===== config.mk =====
export PLATFORM = ihp-sg13g2
export DESIGN_NAME = sixty_four_bit_multicycle_adder
export DESIGN_NICKNAME = d
export VERILOG_FILES = /design/src/rtl/sixty_four_bit_multicycle_adder.sv
export SDC_FILE = /design/constraint.sdc
export NUM_CORES = 1
export LEC_CHECK = 0
export ABC_AREA = 1
export BUFFER_PORTS_ARGS = -buffer_cell sg13g2_buf_2
export CAP_MARGIN = 15
export CORE_UTILIZATION = 60
export CTS_CLUSTER_DIAMETER = 120
export DETAILED_ROUTE_END_ITERATION = 6
export PLACE_DENSITY_LB_ADDON = 0.3
export SETUP_SLACK_MARGIN = 0.5
export SYNTH_ARGS = -nofsm -noshare
export SYNTH_HDL_FRONTEND = slang
export SYNTH_SLANG_ARGS = --single-unit
export TNS_END_PERCENT = 50

===== constraint.sdc =====
create_clock -name clk -period 2.2 [get_ports clk]
set_input_delay 0.22 -clock clk [delete_from_list [all_inputs] [get_ports clk]]
set_output_delay 0.22 -clock clk [all_outputs]
set_load 0.02 [all_outputs]

===== src/rtl/sixty_four_bit_multicycle_adder.sv =====
// Multi-cycle adder: adds CHUNK bits per clock with a start/busy/done handshake
// and produces the sum plus C, V, Z, N condition flags.
module sixty_four_bit_multicycle_adder #(
   parameter int WIDTH = 64,
   parameter int CHUNK = 8
) (
   input  logic             clk,
   input  logic             reset,
   input  logic             start,
   input  logic [WIDTH-1:0] a_in,
   input  logic [WIDTH-1:0] b_in,
   input  logic             carry_in,
   output logic             busy,
   output logic             done,
   output logic [WIDTH-1:0] sum,
   output logic             carry_out,
   output logic             overflow,
   output logic             zero,
   output logic             negative
);

   localparam int NCHUNK = WIDTH / CHUNK;
   localparam int IW     = (NCHUNK > 1) ? $clog2(NCHUNK) : 1;
   localparam int CW     = CHUNK + 1;

   typedef enum logic [1:0] {IDLE, RUN, DONE} state_t;

   state_t             state_q;
   logic [WIDTH-1:0]   a_q, b_q, psum_q, sum_q;
   logic               carry_q, busy_q, done_q, cout_q, ovf_q, zero_q, neg_q;
   logic [IW-1:0]      idx_q;

   logic [CW-1:0]      chunk_res;
   logic [WIDTH-1:0]   psum_d;
   logic               cmsb;
   logic               last;

   // Operands shift right one chunk per cycle so the active chunk is always at
   // the bottom; each chunk result enters the partial sum from the top.
   always_comb begin
      chunk_res = {1'b0, a_q[CHUNK-1:0]} + {1'b0, b_q[CHUNK-1:0]} + CW'(carry_q);
      psum_d    = {chunk_res[CHUNK-1:0], psum_q[WIDTH-1:CHUNK]};
      cmsb      = a_q[CHUNK-1] ^ b_q[CHUNK-1] ^ chunk_res[CHUNK-1];
      last      = (idx_q == IW'(NCHUNK - 1));
   end

   always_ff @(posedge clk) begin
      if (reset) begin
         state_q <= IDLE;
         a_q     <= '0;
         b_q     <= '0;
         psum_q  <= '0;
         carry_q <= 1'b0;
         idx_q   <= '0;
         busy_q  <= 1'b0;
         done_q  <= 1'b0;
         sum_q   <= '0;
         cout_q  <= 1'b0;
         ovf_q   <= 1'b0;
         zero_q  <= 1'b0;
         neg_q   <= 1'b0;
      end else begin
         case (state_q)
            IDLE, DONE: begin
               done_q <= 1'b0;
               if (start) begin
                  a_q     <= a_in;
                  b_q     <= b_in;
                  carry_q <= carry_in;
                  psum_q  <= '0;
                  idx_q   <= '0;
                  busy_q  <= 1'b1;
                  state_q <= RUN;
               end else begin
                  state_q <= IDLE;
               end
            end
            RUN: begin
               a_q     <= a_q >> CHUNK;
               b_q     <= b_q >> CHUNK;
               carry_q <= chunk_res[CHUNK];
               psum_q  <= psum_d;
               idx_q   <= idx_q + IW'(1);
               if (last) begin
                  // Outputs update only here, so partial sums never leak out.
                  sum_q   <= psum_d;
                  cout_q  <= chunk_res[CHUNK];
                  ovf_q   <= chunk_res[CHUNK] ^ cmsb;
                  zero_q  <= (psum_d == '0);
                  neg_q   <= psum_d[WIDTH-1];
                  busy_q  <= 1'b0;
                  done_q  <= 1'b1;
                  state_q <= DONE;
               end
            end
            default: begin
               busy_q  <= 1'b0;
               done_q  <= 1'b0;
               state_q <= IDLE;
            end
         endcase
      end
   end

   assign busy      = busy_q;
   assign done      = done_q;
   assign sum       = sum_q;
   assign carry_out = cout_q;
   assign overflow  = ovf_q;
   assign zero      = zero_q;
   assign negative  = neg_q;

endmodule


# After elaboration in Yosys (flattened, before gate mapping)
# Index checks and enable logic that the tools add are counted.
[word_totals] regBits=268 wordCells=49
[op_classes] add_sub_neg=3 n_eq_ne=5 mux=16 n_bitwise=4 reduce_logical=8
[ops] operator="$pmux 64 s2" n=3
[ops] operator="$mux 64" n=3
[ops] operator="$logic_not 64->1" n=1
[ops] operator="$add 8x8->9" n=1
[ops] operator="$add 9x1->9" n=1
[ops] operator="$pmux 3 s2" n=1
[ops] operator="$reduce_and 2->1" n=3
[ops] operator="$mux 1" n=4
[ops] operator="$ne 2x2->1 const B" n=2
[ops] operator="$pmux 1 s2" n=2
[ops] operator="$pmux 2 s2" n=1
[ops] operator="$reduce_or 2->1" n=2
[ops] operator="$add 3x1->3 const B" n=1
[ops] operator="$eq 3x3->1 const B" n=1
[ops] operator="$mux 3" n=1
[ops] operator="$xor 1x1->1" n=3
[ops] operator="$eq 2x1->1 const B" n=1
[ops] operator="$eq 2x2->1 const B" n=1
[ops] operator="$logic_not 2->1" n=1
[ops] operator="$mux 2" n=1
[ops] operator="$reduce_bool 2->1" n=1
[ops] operator="$not 1->1" n=1

# Longest topological paths before layout
# Gate-level depths: netlist (run 1).
[depth] word_depth=4 ltp_mapped=17 mapped_depth_nobuf=17

# Worst setup path after synthesis (run 1)
# Ideal clock, no wire load.
[synth_timing] path_kind="register -> register" start="register carry_q" end="register zero_q (netlist: zero)" setup_ns=0.124 t_arrival_ns=1.167 t_required_ns=2.076 path_slack_ns=0.909 stages_incl_launch_ff=17 path_buffers=0 period_less_slack_ns=1.291 path_cell_list="dfrbpq_1 > inv_8 > o21ai_1 > nand2_2 > nand2_2 > nand2_2 > nand2_2 > nand2_2 > nand2_2 > nand2_2 > nand2_2 > nand2_2 > nand3_1 > nand2_1 > xnor2_1 > nand2_2 > a21oi_2"
[synth_between] elab_chain_cells=2
[synth_lines] element="start: declaration" line_no="30" rtl="logic carry_q, busy_q, done_q, cout_q, ovf_q, zero_q, neg_q;"
[synth_lines] element="start signal: assignment" line_no="69" rtl="carry_q <= carry_in;"
[synth_lines] element="start signal: assignment" line_no="81" rtl="carry_q <= chunk_res[CHUNK];"
[synth_lines] element="$add 9x1->9" line_no="41" rtl="chunk_res = {1'b0, a_q[CHUNK-1:0]} + {1'b0, b_q[CHUNK-1:0]} + CW'(carry_q);"
[synth_lines] element="$logic_not 64->1" line_no="89" rtl="zero_q <= (psum_d == '0);"
[synth_lines] element="end signal: assignment" line_no="89"
[synth_lines] element="end: declaration" line_no="30"
# No other way between the ends.
# A chain may end at the register's enable or synchronous reset.

# Worst setup path after layout (run 1)
[layout_timing] start="register state_q[0]" end="register zero_q (netlist: zero)"
[layout_between] elab_chain_cells=2
[layout_lines] element="start: declaration" line_no="28" rtl="state_t state_q;"
[layout_lines] element="start signal: assignment" line_no="49" rtl="state_q <= IDLE;"
[layout_lines] element="start signal: assignment" line_no="73" rtl="state_q <= RUN;"
[layout_lines] element="start signal: assignment" line_no="75" rtl="state_q <= IDLE;"
[layout_lines] element="$eq 2x1->1" line_no="63" rtl="case (state_q)"
[layout_lines] element="$reduce_and 2->1 (no source line)"
# No other way between the ends.

==> results of run 1 <==
[worst max-delay path, stage by stage, from the launching register on]
cell and delay (ps):
dfrbpq_1 170, inv_2 40, nor2_2 90, buf_1 170, nand2_1 220, nor3_2 130
nand3_1 100, nor2_1 70, nand3_1 100, nor3_2 90, nand2_1 70, nor2_1 80
nand2_2 70, a21oi_2 60
[power breakdown]
| group | internal [W] | switching [W] |
|---|---|---|
| logic | 0.000356 | 0.000573 |
| registers | 0.00670 | 0.000106 |
| clock network | 0.00299 | 0.00142 |
| total | 0.0101 | 0.00210 |
[state kept, by name, indices dropped and copies added, names as in the netlist, 2 cells and up]
name and count:
a_q 64, b_q 64, sum 64, psum_q 56
idx_q 3, state_q 2
[Yosys cell counts (all sizes together)]
cell      n  area [um^2]
nor2     82          606
inv      74          419
nor2b     1         9.07
buf     109          851
tiehi     1         7.26
a221oi    1         14.5
nand2    39          323
xnor2     2         29.0
nor3      3         41.7
nor4      4         43.5
nand3     6         54.4
xor2     12          174
or2       1         9.07
a22oi    73          792
dfrbpq  259        12700
nand4    12          131
o21ai   291         2640
nand2b  115         1040
a21oi   184         1670
[layout by cell type, fill, tap and decap left out]
master | Yosys | routed
tiehi | 1 | 259
inv_1 | 71 | 70
xor2_1 | 12 | 12
dfrbpq_1 | 259 | 259
buf_1 | 85 | 165
buf_8 | 0 | 9
buf_16 | 0 | 41
nand3_1 | 6 | 6
a21oi_1 | 183 | 183
inv_2 | 2 | 3
nand2b_1 | 115 | 115
nand2_1 | 28 | 28
or2_1 | 1 | 1
a22oi_1 | 73 | 73
inv_8 | 1 | 1
buf_4 | 3 | 1
nor4_1 | 4 | 4
nor2_2 | 3 | 3
buf_2 | 21 | 204
nor3_1 | 1 | 1
o21ai_1 | 291 | 291
nor3_2 | 2 | 2
nand2_2 | 11 | 11
a21oi_2 | 1 | 1
nor2_1 | 79 | 79
nand4_1 | 12 | 12
a221oi_1 | 1 | 1
xnor2_1 | 2 | 2
nor2b_1 | 1 | 1
[how the worst max path moves through the flow]
stage,cells past startpoint,endpoint,from
global route,10,sum[49],state_q[0]
finish,13,zero,state_q[0]
CTS,10,sum[49],state_q[0]
detailed placement,10,sum[49],state_q[0]
floorplan,16,zero,carry_q
global placement,10,psum_q[36],start
[timing repair]
item | in CTS | in global routing
endpoints found under the hold margin | 0 | 0
resized for setup | 0 | 3
endpoints found under the setup margin | 0 | 35
[per-stage QoR]
step | cell area [um^2] | util (%)
floorplan | 23400 | -
global placement | 25600 | 73.2
detailed placement | 25600 | 73.2
CTS | 27700 | 79.1
global route | 27700 | 79.1
finish | 27700 | 79.1
[routing by layer]
| layer | up-vias | wire [um] | GRT usage, % |
|---|---|---|---|
| Metal2 | 4732 | 24200 | 30.2 |
| Metal4 | 0 | 1910 | 0.572 |
| Metal5 | - | 0 | 0 |
| Metal1 | 5494 | - | - |
| Metal3 | 307 | 18800 | 17.1 |
[kinds of logic (layout without fill, tap and decap cells)]
kind of cell	count (synthesis)	in the layout	share of synthesized area, %
buffers and inverters	183	494	5.89
other	1	259	0.0337
AND/OR/NAND/NOR	263	263	10.5
XOR/XNOR	14	14	0.943
flip-flops	259	259	58.9
AO/OA/AOI/OAI	549	549	23.8
[cell type report]
cell class	count	area [um^2]
clock buffers	50	2070
fillers	1406	7320
inverters	74	421
multi-input cells	826	7590
flip-flops and latches	259	12700
tie cells	259	1880
repair buffers	370	3060
==> impl_metrics.toml, run 1 <==
[timing]
min_period_ps = 1580
fin_crit_sh_pct = 71.8
clock_skew_ps = 6.42
final_hold_viol_count = 0
max_freq_ghz = 0.633
grt_setup_unrepaired = "true"
finalMaxSlewViolations = 0
hold_slack_ps = 86.4
drv_fanout = 0
setup_slack_ps = 620
max_slew.worst_pin.slew_ps = 294
relSlewSlack_pct = 88.3
setup_viol = 0
fin_setup_tns_ps = 0

[pwr]
vdd_drop_max_v = 0.0130
powerDensity_mw_per_mm2 = 439
power_w = 0.0122
p_leak_nw = 649

[clock_network]
htree_levels = 3
tritoncts = "built"
postCtsSetupBuffers = 0
cts_sinks = 259
cts_buffers = 42
hold_buffers = 0
clkTransAtPathRegs_ps = 30
clkLatencyLatePin_ps = 300
clockBufferDepth = 3
root_buffer = "buf_8"

[worst_hold_path]
whs_path_depth = 2
min_from = "reset"
min_to = "psum_q[28]"
hold_path_class = "primary input to flip-flop"

[setup_path]
required_ps = 2380
critical_path_class = "flip-flop to flip-flop"
worstReg2RegEnd = "zero"
cp_max_fo = 7
r2r_slack_ps = 620
worstSetupEndpointType = "flip-flop"
rr_worst_depth = 13
arrival_ps = 1760
startpoint_type = "flip-flop"
r2r_start = "state_q[0]"

[floorplan]
io_pins = 202
taps = 0
core-area_mm2 = 0.0350
die_height_um = 225
start_util_pct = 61.5
die-area_mm2 = 0.0504
fp.dieW_um = 225
rows = 49

[layout]
num_antenna_cells = 0
layout-drive-gt1-share_pct = 15.0
fin_nets = 1964
area_growth_syn_to_layout_pct = 28.6
fin_cells = 1838

[place]
gp_congestion = 0.560
io_buffers = 201
dp.cells = 1788
place_hpwl_um = 34600
pre_cts_slack_ps = 586

[global_route]
grt_pass1_vias = 10600
grt_overflow_total = 0
grt_start_max_net_pins = 9
antenna_found_initial = 0
track_usage_pct = 11.6
grt_first_pass_wirelength_um = 70300

[yosys]
postSynthAreaPerCell_um2 = 17.0
syn_area_mm2 = 0.0216
yosys_register_bits = 259
ys_types = 27
synth_seq_area_share_pct = 58.9
ys_warn_count = 1
synthCells = 1269

[route]
routedWlPerCell_um = 24.4
vias = 10500
first_iter_violations = 702
route.detailed.drc = 0
routed_wl_um = 44800
via_per_inst = 5.73
drt_first_pass_iters = 5
ant_nets = 0

[flow_run]
maxCapViolCount = 0

[status]
status = "finished, final reports clean"
Power figures use the tool's default switching activity.
==> run 2: changes to the inputs <==
--- a/config.mk
+++ b/config.mk
@@ -8,7 +8,7 @@
 export ABC_AREA = 1
 export BUFFER_PORTS_ARGS = -buffer_cell sg13g2_buf_2
 export CAP_MARGIN = 15
-export CORE_UTILIZATION = 60
+export CORE_UTILIZATION = 57
 export CTS_CLUSTER_DIAMETER = 120
 export DETAILED_ROUTE_END_ITERATION = 6
 export PLACE_DENSITY_LB_ADDON = 0.3
==> constraint.sdc (replaced) <==
create_clock -name clk -period 1.65 [get_ports clk]
set_input_delay 0.165 -clock clk [delete_from_list [all_inputs] [get_ports clk]]
set_output_delay 0.165 -clock clk [all_outputs]
set_load 0.02 [all_outputs]
==> run 2 against run 1 <==
Effect of this change:
- register-to-register slack got worse by 430 ps
- maximum frequency grew 8.4%
- routed wire length up 27%
- sequential cell count stayed put
- core utilization increased by 5.0 points
- clock skew increased by 7.4 ps
- via count increased by 13%
- clock-buffer cell count unchanged
- critical path type unchanged
- largest power group unchanged
- highest routed layer is now Metal5
==> impl_metrics.toml, run 2 (synthesis results as in run 1) <==
[global_route]
grt_first_pass_wirelength_um = 74700
grt_overflow_total = 0
grt_start_max_net_pins = 9
grt_pass1_vias = 11000
track_usage_pct = 12.0
antenna_found_initial = 0

[timing]
max_freq_ghz = 0.686
grt_setup_unrepaired = "true"
final_hold_viol_count = 0
setup_viol = 0
drv_fanout = 0
fin_crit_sh_pct = 88.3
min_period_ps = 1460
max_slew.worst_pin.slew_ps = 304
relSlewSlack_pct = 87.9
finalMaxSlewViolations = 0
clock_skew_ps = 13.8
hold_slack_ps = 59.4
fin_setup_tns_ps = 0

[layout]
n_fill_cell = 1181
fin_cells = 1919
area_growth_syn_to_layout_pct = 45.9
final_common_cell = "o21ai_1"
fin_nets = 2045
num_antenna_cells = 0
final_cell_mix = "291 x o21ai_1, 259 x tiehi, 254 x dfrbpq_1"
final_util_pct = 84.1
layout-drive-gt1-share_pct = 23.1

[clock_network]
clockBufferDepth = 3
clkLatencyLatePin_ps = 310
tritoncts = "built"
root_buffer = "buf_8"
clkTransAtPathRegs_ps = 30
cts_sinks = 259
cts_buffers = 42
htree_levels = 3

[floorplan]
io_pins = 202
die-area_mm2 = 0.0526
die_height_um = 229
rows = 51
fp.dieW_um = 229
start_util_pct = 57.7
taps = 0
core-area_mm2 = 0.0374

[setup_path]
required_ps = 1820
max_stage_delay_ps = 230
worstSetupEndpointType = "flip-flop"
r2r_start = "psum_q[51]"
critical_path_class = "flip-flop to flip-flop"
startpoint_type = "flip-flop"
startpoint = "psum_q[51]"
arrival_ps = 1630
cp_max_fo = 3
cp_slowest_cell = "nor4_1"
path_cells = "inv_1 -> nand4_1 -> nor4_1 -> nand3_1 -> nor2_1 -> nand3_1 -> nor3_2 -> nand2_2 -> nor2_2 -> nand2_2 -> a21oi_2"

[route]
wl_metal2_um = 30500
wl_metal3_um = 22200
drt_first_pass_iters = 7
wl_metal4_um = 4150
via_per_inst = 6.20
routed_wl_um = 56900
first_iter_violations = 1106
ant_nets = 0
vias = 11900
routedWlPerCell_um = 29.6
route.detailed.drc = 0

[worst_hold_path]
min_from = "b_in[60]"
hold_path_class = "primary input to flip-flop"

[place]
io_buffers = 201
gp_congestion = 0.550
place_hpwl_um = 35700
dp.cells = 1791

[pwr]
powerDensity_mw_per_mm2 = 546
vdd_drop_max_v = 0.0105
power_w = 0.0172
p_leak_nw = 704

[status]
status = "finished, final reports clean"

[flow_run]
maxCapViolCount = 0
[run 2: cell count changes in the layout (fill, tap and decap cells not counted), sizes merged]
cell  delta
buf     +81
[run 2: layout make-up]
cell class | instances | area (um^2) | area share (%)
Inverter | 74 | 457 | 1.45
Clock buffer | 50 | 2070 | 6.59
Sequential cell | 259 | 12700 | 40.4
Timing Repair Buffer | 451 | 6690 | 21.3
Multi-Input combinational cell | 826 | 7660 | 24.4
Tie cell | 259 | 1880 | 5.98
[run 2: stage by stage]
stage | area [um^2] | worst slack, ps
final | 31500 | 192
after global routing | 31500 | 65.5
after CTS | 29200 | 250
after detailed placement | 25800 | 143
after global placement | 25800 | 169
after floorplan | 23400 | 395
[run 2: power by group]
group / switching, W / internal (W)
Clock: 0.00199 / 0.00399
Sequential: 0.000157 / 0.00894
Combinational: 0.000999 / 0.00111
[run 2: path summary, 6_finish.rpt]
| path | end | slack, ps | cells after the start |
|---|---|---|---|
| max | zero | 190 | 11 |
| min | b_q[60] | 60 | 3 |
| max reg2reg | zero | 190 | 11 |
| min reg2reg | sum[9] | 280 | 2 |
[run 2: repair_timing]
item / in CTS / in global routing
setup buffers: 31 / 47
hold buffers: 0 / 0
gates resized for setup: 164 / 188
gates cloned: 0 / 0
endpoints found under the setup margin: 235 / 244
pin swaps: 19 / 51
[run 2: per-layer routing]
metal | up-vias | share of wire, % | GRT usage (%)
Metal5 | - | 0.0035 | 0
Metal4 | 2 | 7.3 | 0.315
Metal3 | 625 | 39 | 17.6
Metal2 | 5623 | 54 | 31.7
Metal1 | 5653 | - | -
[run 2: worst max-delay path: cells and delay by family, from the launching register on]
family | cells | cell delay [ps]
AND/OR/NAND/NOR | 9 | 970
flip-flops | 1 | 200
buffers and inverters | 1 | 80
AO/OA/AOI/OAI | 1 | 70
==> run 3: changes to the inputs <==
--- a/config.mk
+++ b/config.mk
@@ -11,6 +11,7 @@
 export CORE_UTILIZATION = 57
 export CTS_CLUSTER_DIAMETER = 120
 export DETAILED_ROUTE_END_ITERATION = 6
+export GPL_TIMING_DRIVEN = 0
 export PLACE_DENSITY_LB_ADDON = 0.3
 export SETUP_SLACK_MARGIN = 0.5
 export SYNTH_ARGS = -nofsm -noshare
==> run 3 against run 2 <==
Effect of this change:
- register-to-register slack worse by 96 ps
- critical endpoint is now b_q[26]
- power increased by 3.6%
- clock-buffer cell count unchanged
- critical path depth up 6
- setup slack got worse by 96 ps
- critical path type unchanged
- combinational power grew 23%
==> impl_metrics.toml, run 3 (synthesis results as in run 1) <==
[timing]
max_slew.worst_pin.slew_ps = 251
hold_slack_ps = 43.6
max_freq_ghz = 0.644
setup_slack_ps = 96.4
clock_skew_ps = 18.2
setup_viol = 0
fin_crit_sh_pct = 94.2
min_period_ps = 1550
final_hold_viol_count = 0
grt_setup_unrepaired = "true"
fin_setup_tns_ps = 0
finalMaxSlewViolations = 0
relSlewSlack_pct = 90.0
drv_fanout = 0

[clock_network]
cts_buffers = 42
clkLatencyLatePin_ps = 320
clkTransAtPathRegs_ps = 30
htree_levels = 3
cts_sinks = 259
tritoncts = "built"
root_buffer = "buf_8"
clockBufferDepth = 3

[setup_path]
cp_slowest_cell = "dfrbpq_2"
crit_family = "buffers and inverters"
rr_worst_depth = 17
startpoint = "state_q[0]"
max_stage_delay_ps = 190
path_cells = "inv_4 -> nor2_2 -> buf_8 -> buf_8 -> buf_8 -> buf_16 -> nor2_2 -> inv_2 -> buf_8 -> buf_16 -> buf_2 -> buf_8 -> buf_16 -> buf_8 -> buf_16 -> o21ai_1 -> a21oi_2"
arrival_ps = 1730
r2r_start = "state_q[0]"
cp_common_cell = "buf_8"
cp_max_fo = 8
critical_path_cell_count = 17
worstSetupEndpointType = "flip-flop"
required_ps = 1830
path_buf_inv = 13
critical_path_class = "flip-flop to flip-flop"
startpoint_type = "flip-flop"

[route]
route.detailed.drc = 0
routed_wl_um = 73700
drt_first_pass_iters = 5
first_iter_violations = 1651
routedWlPerCell_um = 37.4
vias = 13500
ant_nets = 0
via_per_inst = 6.85

[worst_hold_path]
whs_path_depth = 2
min_from = "reset"
hold_path_class = "primary input to flip-flop"

[place]
pre_cts_slack_ps = -227
io_buffers = 200
gp_congestion = 0.546
place_hpwl_um = 40500

[floorplan]
start_util_pct = 57.7
taps = 0
die-area_mm2 = 0.0526
core-area_mm2 = 0.0374
rows = 51
fp.dieW_um = 229
die_height_um = 229
io_pins = 202

[pwr]
p_sw_share_pct = 19.8
power_frac_clock_pct = 34.2
vdd_drop_max_v = 0.0139
power.internal_w = 0.0143
powerDensity_mw_per_mm2 = 535
p_seq_share_pct = 51.3
p_comb_share_pct = 14.6
p_leak_nw = 660
switching_power_w = 0.00354

[global_route]
track_usage_pct = 15.5
antenna_found_initial = 0
grt_overflow_total = 0
grt_first_pass_wirelength_um = 92800
grt_pass1_vias = 12200
grt_start_max_net_pins = 9

[layout]
final_util_pct = 89.1
num_antenna_cells = 0
final_common_cell = "o21ai_1"
area_growth_syn_to_layout_pct = 54.6
fin_nets = 2095
layout-drive-gt1-share_pct = 28.0
final_cell_mix = "291 x o21ai_1, 259 x tiehi, 246 x dfrbpq_1"

[flow_run]
maxCapViolCount = 0

[status]
status = "finished, final reports clean"
## run 3: cell count changes in the layout (fill, tap and decap cells not counted), sizes merged
cell | before | now
buf | 501 | 551
## run 3: stage by stage
stage          cells  power, W  instance area [um^2]
6_report        1969    0.0178                 33300
5_1_grt         1969    0.0181                 33300
3_3_place_gp    1727    0.0103                 25200
3_5_place_dp    1834    0.0104                 26000
2_1_floorplan   1527   0.00993                 23400
4_1_cts         1935    0.0170                 31500
## run 3: power groups by stage
stage                     Sequential [W]  Clock [W]  Combinational (W)
final                            0.00913    0.00608            0.00259
after global routing             0.00914    0.00629            0.00270
after CTS                        0.00908    0.00597            0.00193
after detailed placement         0.00914          0            0.00129
after global placement           0.00913          0            0.00117
after floorplan                  0.00909          0           0.000835
## run 3: per-layer routing
layer,vias up,track usage (%),routed length (um)
Metal2,6485,41.0,35800
Metal1,5749,-,-
Metal4,20,1.86,10500
Metal5,-,0,112
Metal3,1242,21.2,27400
## run 3: cell type report
class | count | area [um^2]
plain buffers | 109 | 2230
clock buffers | 50 | 2070
fillers | 921 | 4070
inverters | 74 | 448
multi-input cells | 826 | 7970
flip-flops and latches | 259 | 12700
tie cells | 259 | 1880
repair buffers | 392 | 6010
## run 3: what timing repair did
action | 4_1_cts | 5_1_grt
setup buffers | 51 | 34
pin swaps | 33 | 58
resized for setup | 362 | 183
cloned | 0 | 0
hold buffers | 0 | 0
hold endpoints to repair | 0 | 0
setup endpoints to repair | 246 | 256
## run 3: worst paths after layout
path | to | slack, ps
setup / recovery | b_q[26] | 100
hold / removal | state_q[1] | 40
setup reg to reg | b_q[26] | 100
hold reg to reg | sum[15] | 290
